==> src/rtl/fabric_reset_sequencer.sv <==
// Fabric reset sequencer: qualifies CCC lock and CoreResetP status, then releases
// three staged fabric reset domains in order and can request a timed FAB_RESET_N pulse.
module fabric_reset_sequencer #(
  parameter int SYNC_STAGES        = 2,
  parameter int LOCK_STABLE_CYCLES = 1024,
  parameter int STAGE_GAP_CYCLES   = 16,
  parameter int SOFT_RST_CYCLES    = 64,
  parameter int TIMEOUT_CYCLES     = 1048576
) (
  input  logic       CLK_BASE,
  input  logic       POWER_ON_RESET_N,
  input  logic       FAB_CCC_LOCK,
  input  logic       INIT_DONE,
  input  logic       MSS_READY,
  input  logic       SOFT_RESET_REQ,
  output logic       FAB_RESET_N,
  output logic [2:0] STAGE_RESET_N,
  output logic       SYS_READY,
  output logic       LOCK_LOST,
  output logic       TIMEOUT_ERR,
  output logic [2:0] STATE
);

  // state       | meaning
  // WAIT_LOCK   | waiting for synced CCC lock
  // LOCK_STABLE | counting consecutive lock-high cycles
  // WAIT_INIT   | waiting for INIT_DONE && MSS_READY, with timeout
  // RELEASE     | releasing stage resets 0,1,2 at STAGE_GAP spacing
  // RUN         | all stages released, SYS_READY high
  // SOFT_RST    | FAB_RESET_N held low for SOFT_RST_CYCLES
  localparam logic [2:0] S_WAIT_LOCK   = 3'd0;
  localparam logic [2:0] S_LOCK_STABLE = 3'd1;
  localparam logic [2:0] S_WAIT_INIT   = 3'd2;
  localparam logic [2:0] S_RELEASE     = 3'd3;
  localparam logic [2:0] S_RUN         = 3'd4;
  localparam logic [2:0] S_SOFT_RST    = 3'd5;

  localparam int REL_END = 3 * STAGE_GAP_CYCLES + 1;
  localparam int MAX_A   = (LOCK_STABLE_CYCLES > TIMEOUT_CYCLES) ? LOCK_STABLE_CYCLES : TIMEOUT_CYCLES;
  localparam int MAX_B   = (SOFT_RST_CYCLES > REL_END) ? SOFT_RST_CYCLES : REL_END;
  localparam int CNT_MAX = (MAX_A > MAX_B) ? MAX_A : MAX_B;
  localparam int CW      = $clog2(CNT_MAX + 1);

  localparam logic [CW-1:0] LS_LAST  = CW'(LOCK_STABLE_CYCLES - 1);
  localparam logic [CW-1:0] TO_LAST  = CW'(TIMEOUT_CYCLES - 1);
  localparam logic [CW-1:0] SR_LAST  = CW'(SOFT_RST_CYCLES - 1);
  localparam logic [CW-1:0] REL_LAST = CW'(REL_END);
  localparam logic [CW-1:0] REL0     = CW'(STAGE_GAP_CYCLES);
  localparam logic [CW-1:0] REL1     = CW'(2 * STAGE_GAP_CYCLES);
  localparam logic [CW-1:0] REL2     = CW'(3 * STAGE_GAP_CYCLES);

  logic [SYNC_STAGES-1:0] rst_sync;
  logic [SYNC_STAGES-1:0] lock_sync;
  logic [SYNC_STAGES-1:0] init_sync;
  logic [SYNC_STAGES-1:0] mss_sync;
  logic                   rst_n;
  logic                   lock_s;
  logic                   ready_s;
  logic                   soft_d;
  logic                   soft_rise;
  logic [2:0]             state;
  logic [2:0]             nxt;
  logic [CW-1:0]          cnt;
  logic [2:0]             rel_bits;
  logic                   lock_drop;
  logic                   timeout_hit;

  // Reset asserts asynchronously but leaves reset only on a clock edge.
  always_ff @(posedge CLK_BASE or negedge POWER_ON_RESET_N) begin
    if (!POWER_ON_RESET_N) rst_sync <= '0;
    else                   rst_sync <= {rst_sync[SYNC_STAGES-2:0], 1'b1};
  end

  assign rst_n = rst_sync[SYNC_STAGES-1];

  always_ff @(posedge CLK_BASE or negedge rst_n) begin
    if (!rst_n) begin
      lock_sync <= '0;
      init_sync <= '0;
      mss_sync  <= '0;
      soft_d    <= 1'b0;
    end else begin
      lock_sync <= {lock_sync[SYNC_STAGES-2:0], FAB_CCC_LOCK};
      init_sync <= {init_sync[SYNC_STAGES-2:0], INIT_DONE};
      mss_sync  <= {mss_sync[SYNC_STAGES-2:0], MSS_READY};
      soft_d    <= SOFT_RESET_REQ;
    end
  end

  assign lock_s    = lock_sync[SYNC_STAGES-1];
  assign ready_s   = init_sync[SYNC_STAGES-1] & mss_sync[SYNC_STAGES-1];
  assign soft_rise = SOFT_RESET_REQ & ~soft_d;

  always_comb begin
    nxt = state;
    case (state)
      S_WAIT_LOCK:   if (lock_s) nxt = S_LOCK_STABLE;
      S_LOCK_STABLE: if (!lock_s) nxt = S_WAIT_LOCK;
                     else if (cnt == LS_LAST) nxt = S_WAIT_INIT;
      S_WAIT_INIT:   if (!lock_s) nxt = S_WAIT_LOCK;
                     else if (ready_s) nxt = S_RELEASE;
                     else if (cnt == TO_LAST) nxt = S_SOFT_RST;
      S_RELEASE:     if (!lock_s) nxt = S_WAIT_LOCK;
                     else if (!ready_s) nxt = S_WAIT_INIT;
                     else if (cnt == REL_LAST) nxt = S_RUN;
      S_RUN:         if (!lock_s) nxt = S_WAIT_LOCK;
                     else if (!ready_s) nxt = S_WAIT_INIT;
                     else if (soft_rise) nxt = S_SOFT_RST;
      S_SOFT_RST:    if (cnt == SR_LAST) nxt = S_WAIT_LOCK;
      default:       nxt = S_WAIT_LOCK;
    endcase
  end

  assign rel_bits    = {cnt == REL2, cnt == REL1, cnt == REL0};
  assign lock_drop   = ((state == S_RELEASE) || (state == S_RUN)) && !lock_s;
  assign timeout_hit = (state == S_WAIT_INIT) && (nxt == S_SOFT_RST);

  always_ff @(posedge CLK_BASE or negedge rst_n) begin
    if (!rst_n) begin
      state         <= S_WAIT_LOCK;
      cnt           <= '0;
      FAB_RESET_N   <= 1'b1;
      STAGE_RESET_N <= 3'b000;
      SYS_READY     <= 1'b0;
      LOCK_LOST     <= 1'b0;
      TIMEOUT_ERR   <= 1'b0;
    end else begin
      state <= nxt;
      // The counter restarts on every state entry; WAIT_LOCK and RUN never use it.
      if ((nxt != state) || (state == S_WAIT_LOCK) || (state == S_RUN)) cnt <= '0;
      else                                                             cnt <= cnt + CW'(1);
      FAB_RESET_N <= (nxt != S_SOFT_RST);
      SYS_READY   <= (nxt == S_RUN);
      if (nxt == S_RUN)                                  STAGE_RESET_N <= 3'b111;
      else if ((nxt == S_RELEASE) && (state == S_RELEASE)) STAGE_RESET_N <= STAGE_RESET_N | rel_bits;
      else                                               STAGE_RESET_N <= 3'b000;
      LOCK_LOST   <= LOCK_LOST | lock_drop;
      TIMEOUT_ERR <= TIMEOUT_ERR | timeout_hit;
    end
  end

  assign STATE = state;

endmodule
==> config.mk <==
export PLATFORM = asap7
export DESIGN_NAME = fabric_reset_sequencer
export DESIGN_NICKNAME = d
export VERILOG_FILES = /design/src/rtl/fabric_reset_sequencer.sv
export SDC_FILE = /design/constraint.sdc
export NUM_CORES = 1
export LEC_CHECK = 0
export BUFFER_PORTS_ARGS = -buffer_cell BUFx4_ASAP7_75t_R
export CAP_MARGIN = 15
export CORE_AREA = 1 1 8.7 8.9
export CORNER = BC
export DETAILED_ROUTE_END_ITERATION = 8
export DIE_AREA = 0 0 9.7 9.9
export PLACE_DENSITY = 0.78
export RECOVER_POWER = 50
export SLEW_MARGIN = 20
export SYNTH_ARGS = -nofsm -noshare
export SYNTH_HDL_FRONTEND = slang
export SYNTH_SLANG_ARGS = --single-unit
==> constraint.sdc <==
# times in ps, capacitances in fF
create_clock -name CLK_BASE -period 395 [get_ports CLK_BASE]
set_input_delay 39.5 -clock CLK_BASE [delete_from_list [all_inputs] [get_ports CLK_BASE]]
set_output_delay 39.5 -clock CLK_BASE [all_outputs]
set_load 2 [all_outputs]
==> results.md, run 1 <==
* Status: completed
* Critical Path RT at 422 ps
* GRT Residual Overflow at 0
* P per Cell Area at 5230 mW/mm²
* Dpl ws at 97.6 ps
* Unrepaired setup endpoints after global routing: false
* Leakage at 0.0198 µW
* CTS clk-pin slew, worst paths at 28 ps
* Post-synthesis async set-or-reset flop share at 1.00
* Setup Fix Bufs, Post-CTS at 0
* Gp weighted congestion at 0.568
* Clock Skews at 3.72 ps
* Starting Density at 0.587
* Die H at 9.90 µm
* ANT nets after route at 0
* Post-CTS Hold Fix Bufs at 3
* Tcrit/Tclk final at 0.770
* Seq/Total Area, Yosys at 0.446
* CTS Sinks at 40
* Via Count at 2028
* Worst-Margin Slew at 158 ps
* Slew headroom at 0.505
* VDD IR max at 1890 µV
* Number of global-route vias before repair at 1911
* Data arrival, critical path at 331 ps
* Slew Limit Fails at 0
* Die area at 96.0 µm²
* Slowest-stage cell, CP: DFFASRHQNx1
* Syn Area/Cell at 0.169 µm²
* Post-Syn Area at 34.0 µm²
* Drt total wl at 495 µm
* Footprint of the multi-input gates at 16.8 µm²
* Tot GR Track Use at 0.0682
* Hold Fails Final Rpt at 0
* Synth Warn # at 1
* Setup ws final at 90.9 ps
* Worst-path maximum fanout at 21
* Critical path capture point type: flip-flop
* Length of routed M3 wiring at 246 µm
* DRT iter0 DRCs at 51
* Cells after Synth at 201
* WL M2 at 194 µm
* CTS Buf Count at 5
* Clk root buf: BUFx2
* Critical path's largest stage delay at 63 ps
* Uppermost layer routed: M5
* DR WL M4 at 42 µm
* Setup violators final at 0
* TritonCTS clock tree: done
* Number of synthesized register bits at 40
* IO Count at 16
* Die width at 9.70 µm
* FILL cells at 301
* Main flop type after synthesis: DFFASRHQNx1
* Remaining DRCs at 0
* Clk buf depth at 2
* Cts repair resizes at 0
* Startpoint types: flip-flop
* Min-Delay Path Class: input port to flip-flop
* TNS Setup at 0 ps
* Cell variety after synth at 38
* Layout Utilization at 0.678
* Peak Freq at 3290 MHz
* Worst skew pair latency at 40 ps
* Routed length per instance at 1.56 µm
* First-pass GRT wire length at 861 µm
* Crit Path Category: flip-flop to flip-flop
* Hpwl dp at 365 µm
* Max-cap violations at 0
* Detailed Routing Iterations Pass 1 at 4
* Vias/cell at 6.40
* Final Critical Period at 304 ps
* Register area at 15.2 µm²
* Nets at 266
* PortBufs at 15
* Area Overhead vs Synth at 15.5%
* Worst path cell trace: OR4x1, OR3x2, OR3x1, OA22x2, AOI211x1, BUFx3, OA31x2
* Share of cells above drive strength 1 at 0.379
* ANT cells at 0
* Core ar. at 58.0 µm²
* Number of H-tree levels at 2
* Std cell rows at 28
* Largest net degree at the start of global routing at 27
layout by cell type, fill, tap and decap left out, types with 4 or more instances in the layout:
master       instances
TIEHIx1             41
DFFASRHQNx1         40
OA31x2              21
INVx1               18
BUFx4               15
XOR2x2              13
BUFx2               12
NAND2x1             11
AND3x1              10
OR3x1                9
OR4x1                6
OR2x2                6
OAI21x1              6
AND2x2               5
OR3x4                4
stage by stage:
step	total power (µW)	std cells	cell area, µm²	hold WS (ps)
2_1_floorplan	115	241	35.8	22.6
3_3_place_gp	118	302	37.9	31.0
3_5_place_dp	118	303	38.1	31.6
4_1_cts	206	314	39.1	0.0447
5_1_grt	212	317	39.3	9.19
6_report	205	317	39.3	12.2
final timing paths:
| check | start | to | slack (ps) | cells past startpoint |
|---|---|---|---|---|
| min in group asynchronous | POWER_ON_RESET_N | rst_sync[1]$_DFF_PN0_ | 14 | 3 |
| setup reg to reg | cnt[0]$_DFF_PN0_ | cnt[10]$_DFF_PN0_ | 91 | 7 |
| setup / recovery | cnt[0]$_DFF_PN0_ | cnt[10]$_DFF_PN0_ | 91 | 7 |
| max in group asynchronous | rst_sync[1]$_DFF_PN0_ | cnt[15]$_DFF_PN0_ | 253 | 2 |
| hold / removal | MSS_READY | mss_sync[0]$_DFF_PN0_ | 12 | 2 |
| hold reg to reg | rst_sync[0]$_DFF_PN0_ | rst_sync[1]$_DFF_PN0_ | 32 | 1 |
critical path: cells and delay by family, from the launching register on:
| kind | cells | cell delay [ps] |
|---|---|---|
| flops | 1 | 63 |
| simple gates | 3 | 116 |
| buf+inv | 1 | 35 |
| compound gates | 3 | 70 |
cell type report:
type                            count  area share
Clock buffer                        6      0.0152
Clock inverter                      2     0.00408
Inverter                           19      0.0215
Multi-Input combinational cell    129       0.427
Sequential cell                    40       0.386
Tap cell                           56      0.0415
Tie cell                           41      0.0456
Timing Repair Buffer               24      0.0593
report_power, final:
part / internal [µW] / switching [µW] / total (µW)
logic: 6.27 / 12.4 / 18.7
clock network: 37.5 / 52.0 / 89.5
registers: 95.0 / 2.25 / 97.3
total: 139 / 66.6 / 205
Yosys cell counts (all sizes together) (3+ instances only):
| cell | instances | area share |
|---|---|---|
| BUF | 12 | 0.035 |
| NOR2 | 3 | 0.0077 |
| XNOR2 | 3 | 0.014 |
| OR4 | 8 | 0.025 |
| OR2 | 7 | 0.019 |
| AOI21 | 3 | 0.010 |
| OA31 | 21 | 0.13 |
| OAI21 | 6 | 0.021 |
| AND2 | 5 | 0.013 |
| DFFASRHQN | 40 | 0.45 |
| XOR2 | 13 | 0.061 |
| NAND2 | 11 | 0.028 |
| AND4 | 4 | 0.012 |
| AND3 | 11 | 0.029 |
| INV | 19 | 0.025 |
| AO32 | 3 | 0.010 |
| OR3 | 16 | 0.048 |
state kept, by name (all words and copies together) (netlist names):
register and cells:
TIMEOUT_ERR 1, STAGE_RESET_N 3, SYS_READY 1, LOCK_LOST 1, rst_sync 2, cnt 21
FAB_RESET_N 1, mss_sync 2, init_sync 2, lock_sync 2, soft_d 1, STATE 3
routing by layer:
metal,vias to the layer above,track usage
M4,16,0.0190
M1,786,-
M5,0,0.0185
M3,106,0.134
M6,0,0
M2,1120,0.162
M7,-,0
cells by family after synthesis:
group                     count (synthesis)  synth area share
AOI/OAI and AO/OA                        43             0.217
xor gates and xnor gates                 16            0.0754
buffers and inverters                    31            0.0600
DFF                                      40             0.446
other                                     1           0.00129
and+or+nand+nor                          70             0.201
No activity file was read; power rests on OpenSTA's default activity.
==> inputs of run 2 (changes only) <==
--- a/config.mk
+++ b/config.mk
@@ -5,13 +5,14 @@
 export SDC_FILE = /design/constraint.sdc
 export NUM_CORES = 1
 export LEC_CHECK = 0
+export ABC_AREA = 1
 export BUFFER_PORTS_ARGS = -buffer_cell BUFx4_ASAP7_75t_R
 export CAP_MARGIN = 15
-export CORE_AREA = 1 1 8.7 8.9
+export CORE_AREA = 1 1 9.4 9.6
 export CORNER = BC
 export DETAILED_ROUTE_END_ITERATION = 8
-export DIE_AREA = 0 0 9.7 9.9
-export PLACE_DENSITY = 0.78
+export DIE_AREA = 0 0 10.4 10.6
+export PLACE_DENSITY = 0.75
 export RECOVER_POWER = 50
 export SLEW_MARGIN = 20
 export SYNTH_ARGS = -nofsm -noshare
==> constraint.sdc (replaced) <==
# times in ps, capacitances in fF
create_clock -name CLK_BASE -period 262 [get_ports CLK_BASE]
set_input_delay 26.2 -clock CLK_BASE [delete_from_list [all_inputs] [get_ports CLK_BASE]]
set_output_delay 26.2 -clock CLK_BASE [all_outputs]
set_load 2 [all_outputs]
==> run 2 against run 1 <==
Against the previous run:
- clock skew up 0.25 ps
- sequential share of layout area shrank 4.1 points
- clock power grew 55%
- largest power group unchanged
==> results.md, run 2 <==
* Syn Area/Cell at 0.145 µm²
* Overall Power at 326 µW
* ANT nets after route at 0
* Area leader, netlist: DFFASRHQNx1
* Post-synth top cells: DFFASRHQNx1 (40), INVx1 (38), NAND2x1 (34)
* PortBufs at 15
* Min Hold Slack at 11.7 ps
* Number of H-tree levels at 2
* Synth Warn # at 1
* Most frequent cells in the layout: TIEHIx1 (41), DFFASRHQNx1 (40), INVx1 (38)
* DRT iter0 DRCs at 23
* IO Count at 16
* Max-cap violations at 0
* Gp weighted congestion at 0.558
* Peak Freq at 3990 MHz
* Largest net degree at the start of global routing at 22
* Clock Skews at 3.98 ps
* Drt total wl at 567 µm
* Cells after Synth at 255
* Hpwl dp at 423 µm
* Critical Path RT at 288 ps
* Worst-path maximum fanout at 21
* Post-Syn Area at 37.0 µm²
* Tcrit/Tclk final at 0.956
* GRT Residual Overflow at 0
* ANT cells at 0
* Startpoint types: flip-flop
* TNS Setup at 0 ps
* First-pass GRT wire length at 972 µm
* Tot GR Track Use at 0.0683
* Setup ws final at 11.6 ps
* Number of global-route vias before repair at 2202
* Dpl ws at 23.2 ps
* Die H at 10.6 µm
* Setup violators final at 0
* Status: completed
* Flip-flop count of the largest register after layout at 21
* Vias/cell at 5.77
* Data arrival, critical path at 276 ps
* Remaining DRCs at 0
* Most common cell after layout, fill and taps aside: TIEHIx1
* TritonCTS clock tree: done
* Slew headroom at 0.626
* Hold Fails Final Rpt at 0
* VDD IR max at 2430 µV
* CTS Buf Count at 5
* FILL cells at 391
* Post-synthesis async set-or-reset flop share at 1.00
* Unrepaired setup endpoints after global routing: false
* Nets at 337
* Seq/Total Area, Yosys at 0.410
* P per Cell Area at 7430 mW/mm²
* Top-count cell post-synth: DFFASRHQNx1
* Cell variety after synth at 30
* Cts repair resizes at 0
* Critical path capture point type: flip-flop
* Worst-Margin Slew at 120 ps
* Layout Utilization at 0.627
* Starting Density at 0.528
* CTS Sinks at 40
* Share of cells above drive strength 1 at 0.265
* Routed length per instance at 1.44 µm
* Worst skew pair latency at 40 ps
* Die width at 10.4 µm
* CTS clk-pin slew, worst paths at 27 ps
* Slew Limit Fails at 0
* Via Count at 2275
* Synth area leaders: DFFASRHQNx1 (41%), AOI211x1 (9.9%), NAND2x1 (8.0%)
* Crit Path Category: flip-flop to flip-flop
* Core ar. at 70.1 µm²
* Die area at 110 µm²
* Leakage at 0.0213 µW
* Yosys top cell area share at 0.410
* Clk buf depth at 2
* Std cell rows at 31
* Clk root buf: BUFx2
* Main flop type after synthesis: DFFASRHQNx1
* Min-Delay Path Class: input port to flip-flop
* Detailed Routing Iterations Pass 1 at 3
* Number of synthesized register bits at 40
* Area Overhead vs Synth at 18.8%
* Most flops, register: cnt
* Final Critical Period at 250 ps
## run 2: power breakdown
group	total, µW	switching [µW]	internal, µW	leakage (µW)
logic	40.4	28.1	12.3	0.0165
registers	147	3.50	143	0.00421
clock network	139	77.0	62.3	0.000571
## run 2: cell type report
type | count | area (µm²) | share of cell area
Multi-Input combinational cell | 166 | 19.2 | 0.436
Sequential cell | 40 | 15.2 | 0.345
Timing Repair Buffer | 37 | 3.46 | 0.0786
Tap cell | 62 | 1.81 | 0.0411
Tie cell | 41 | 1.79 | 0.0408
Inverter | 40 | 1.78 | 0.0405
Clock buffer | 7 | 0.714 | 0.0163
Clock inverter | 1 | 0.0729 | 0.00166
## run 2: timing repair
item / 4_1_cts / 5_1_grt
setup buffers: 0 / 0
hold buffers: 10 / 1
hold endpoints to repair: 6 / 2
## run 2: worst paths after layout
kind | startpoint | endpoint | slack [ps] | cells past startpoint
min reg2reg | lock_sync[0]$_DFF_PN0_ | lock_sync[1]$_DFF_PN0_ | 31 | 1
max | cnt[1]$_DFF_PN0_ | cnt[19]$_DFF_PN0_ | 12 | 12
min | FAB_CCC_LOCK | lock_sync[0]$_DFF_PN0_ | 12 | 3
max in group asynchronous | rst_sync[1]$_DFF_PN0_ | cnt[11]$_DFF_PN0_ | 132 | 2
max reg2reg | cnt[1]$_DFF_PN0_ | cnt[19]$_DFF_PN0_ | 12 | 12
min in group asynchronous | POWER_ON_RESET_N | rst_sync[0]$_DFF_PN0_ | 13 | 4
## run 2: logic make-up (layout without fill, tap and decap cells)
kind of cell           Yosys count  in the layout  share of synthesized area
AND/OR/NAND/NOR                 97             97                      0.260
AO/OA/AOI/OAI                   56             56                      0.202
buffers and inverters           48             85                     0.0709
flip-flops                      40             40                      0.410
XOR/XNOR                        13             13                     0.0564
other                            1             41                    0.00118
## run 2: per-layer routing
layer / vias up / GRT usage / wire [µm]
M1: 930 / - / -
M2: 1258 / 0.142 / 213
M3: 71 / 0.147 / 304
M4: 16 / 0.0189 / 34
M5: 0 / 0.0242 / 15
M6: 0 / 0 / 0
M7: - / 0 / 0
## run 2: per-stage QoR
step / instance area, µm² / cells
2_1_floorplan: 38.7 / 295
3_3_place_gp: 42.4 / 375
3_5_place_dp: 42.4 / 375
4_1_cts: 43.9 / 393
5_1_grt: 43.9 / 394
6_report: 43.9 / 394
## run 2: worst max-delay path: stages, from the launching register on
cell	delay, ps
DFFASRHQNx1	57
NOR2x2	19
NAND2x2	15
BUFx3	19
INVx1	11
NAND2x1	13
NOR3x1	10
AOI21x1	12
NAND2x1	8
OAI21x1	13
AOI21x1	10
BUFx6f	22
AOI211x1	17
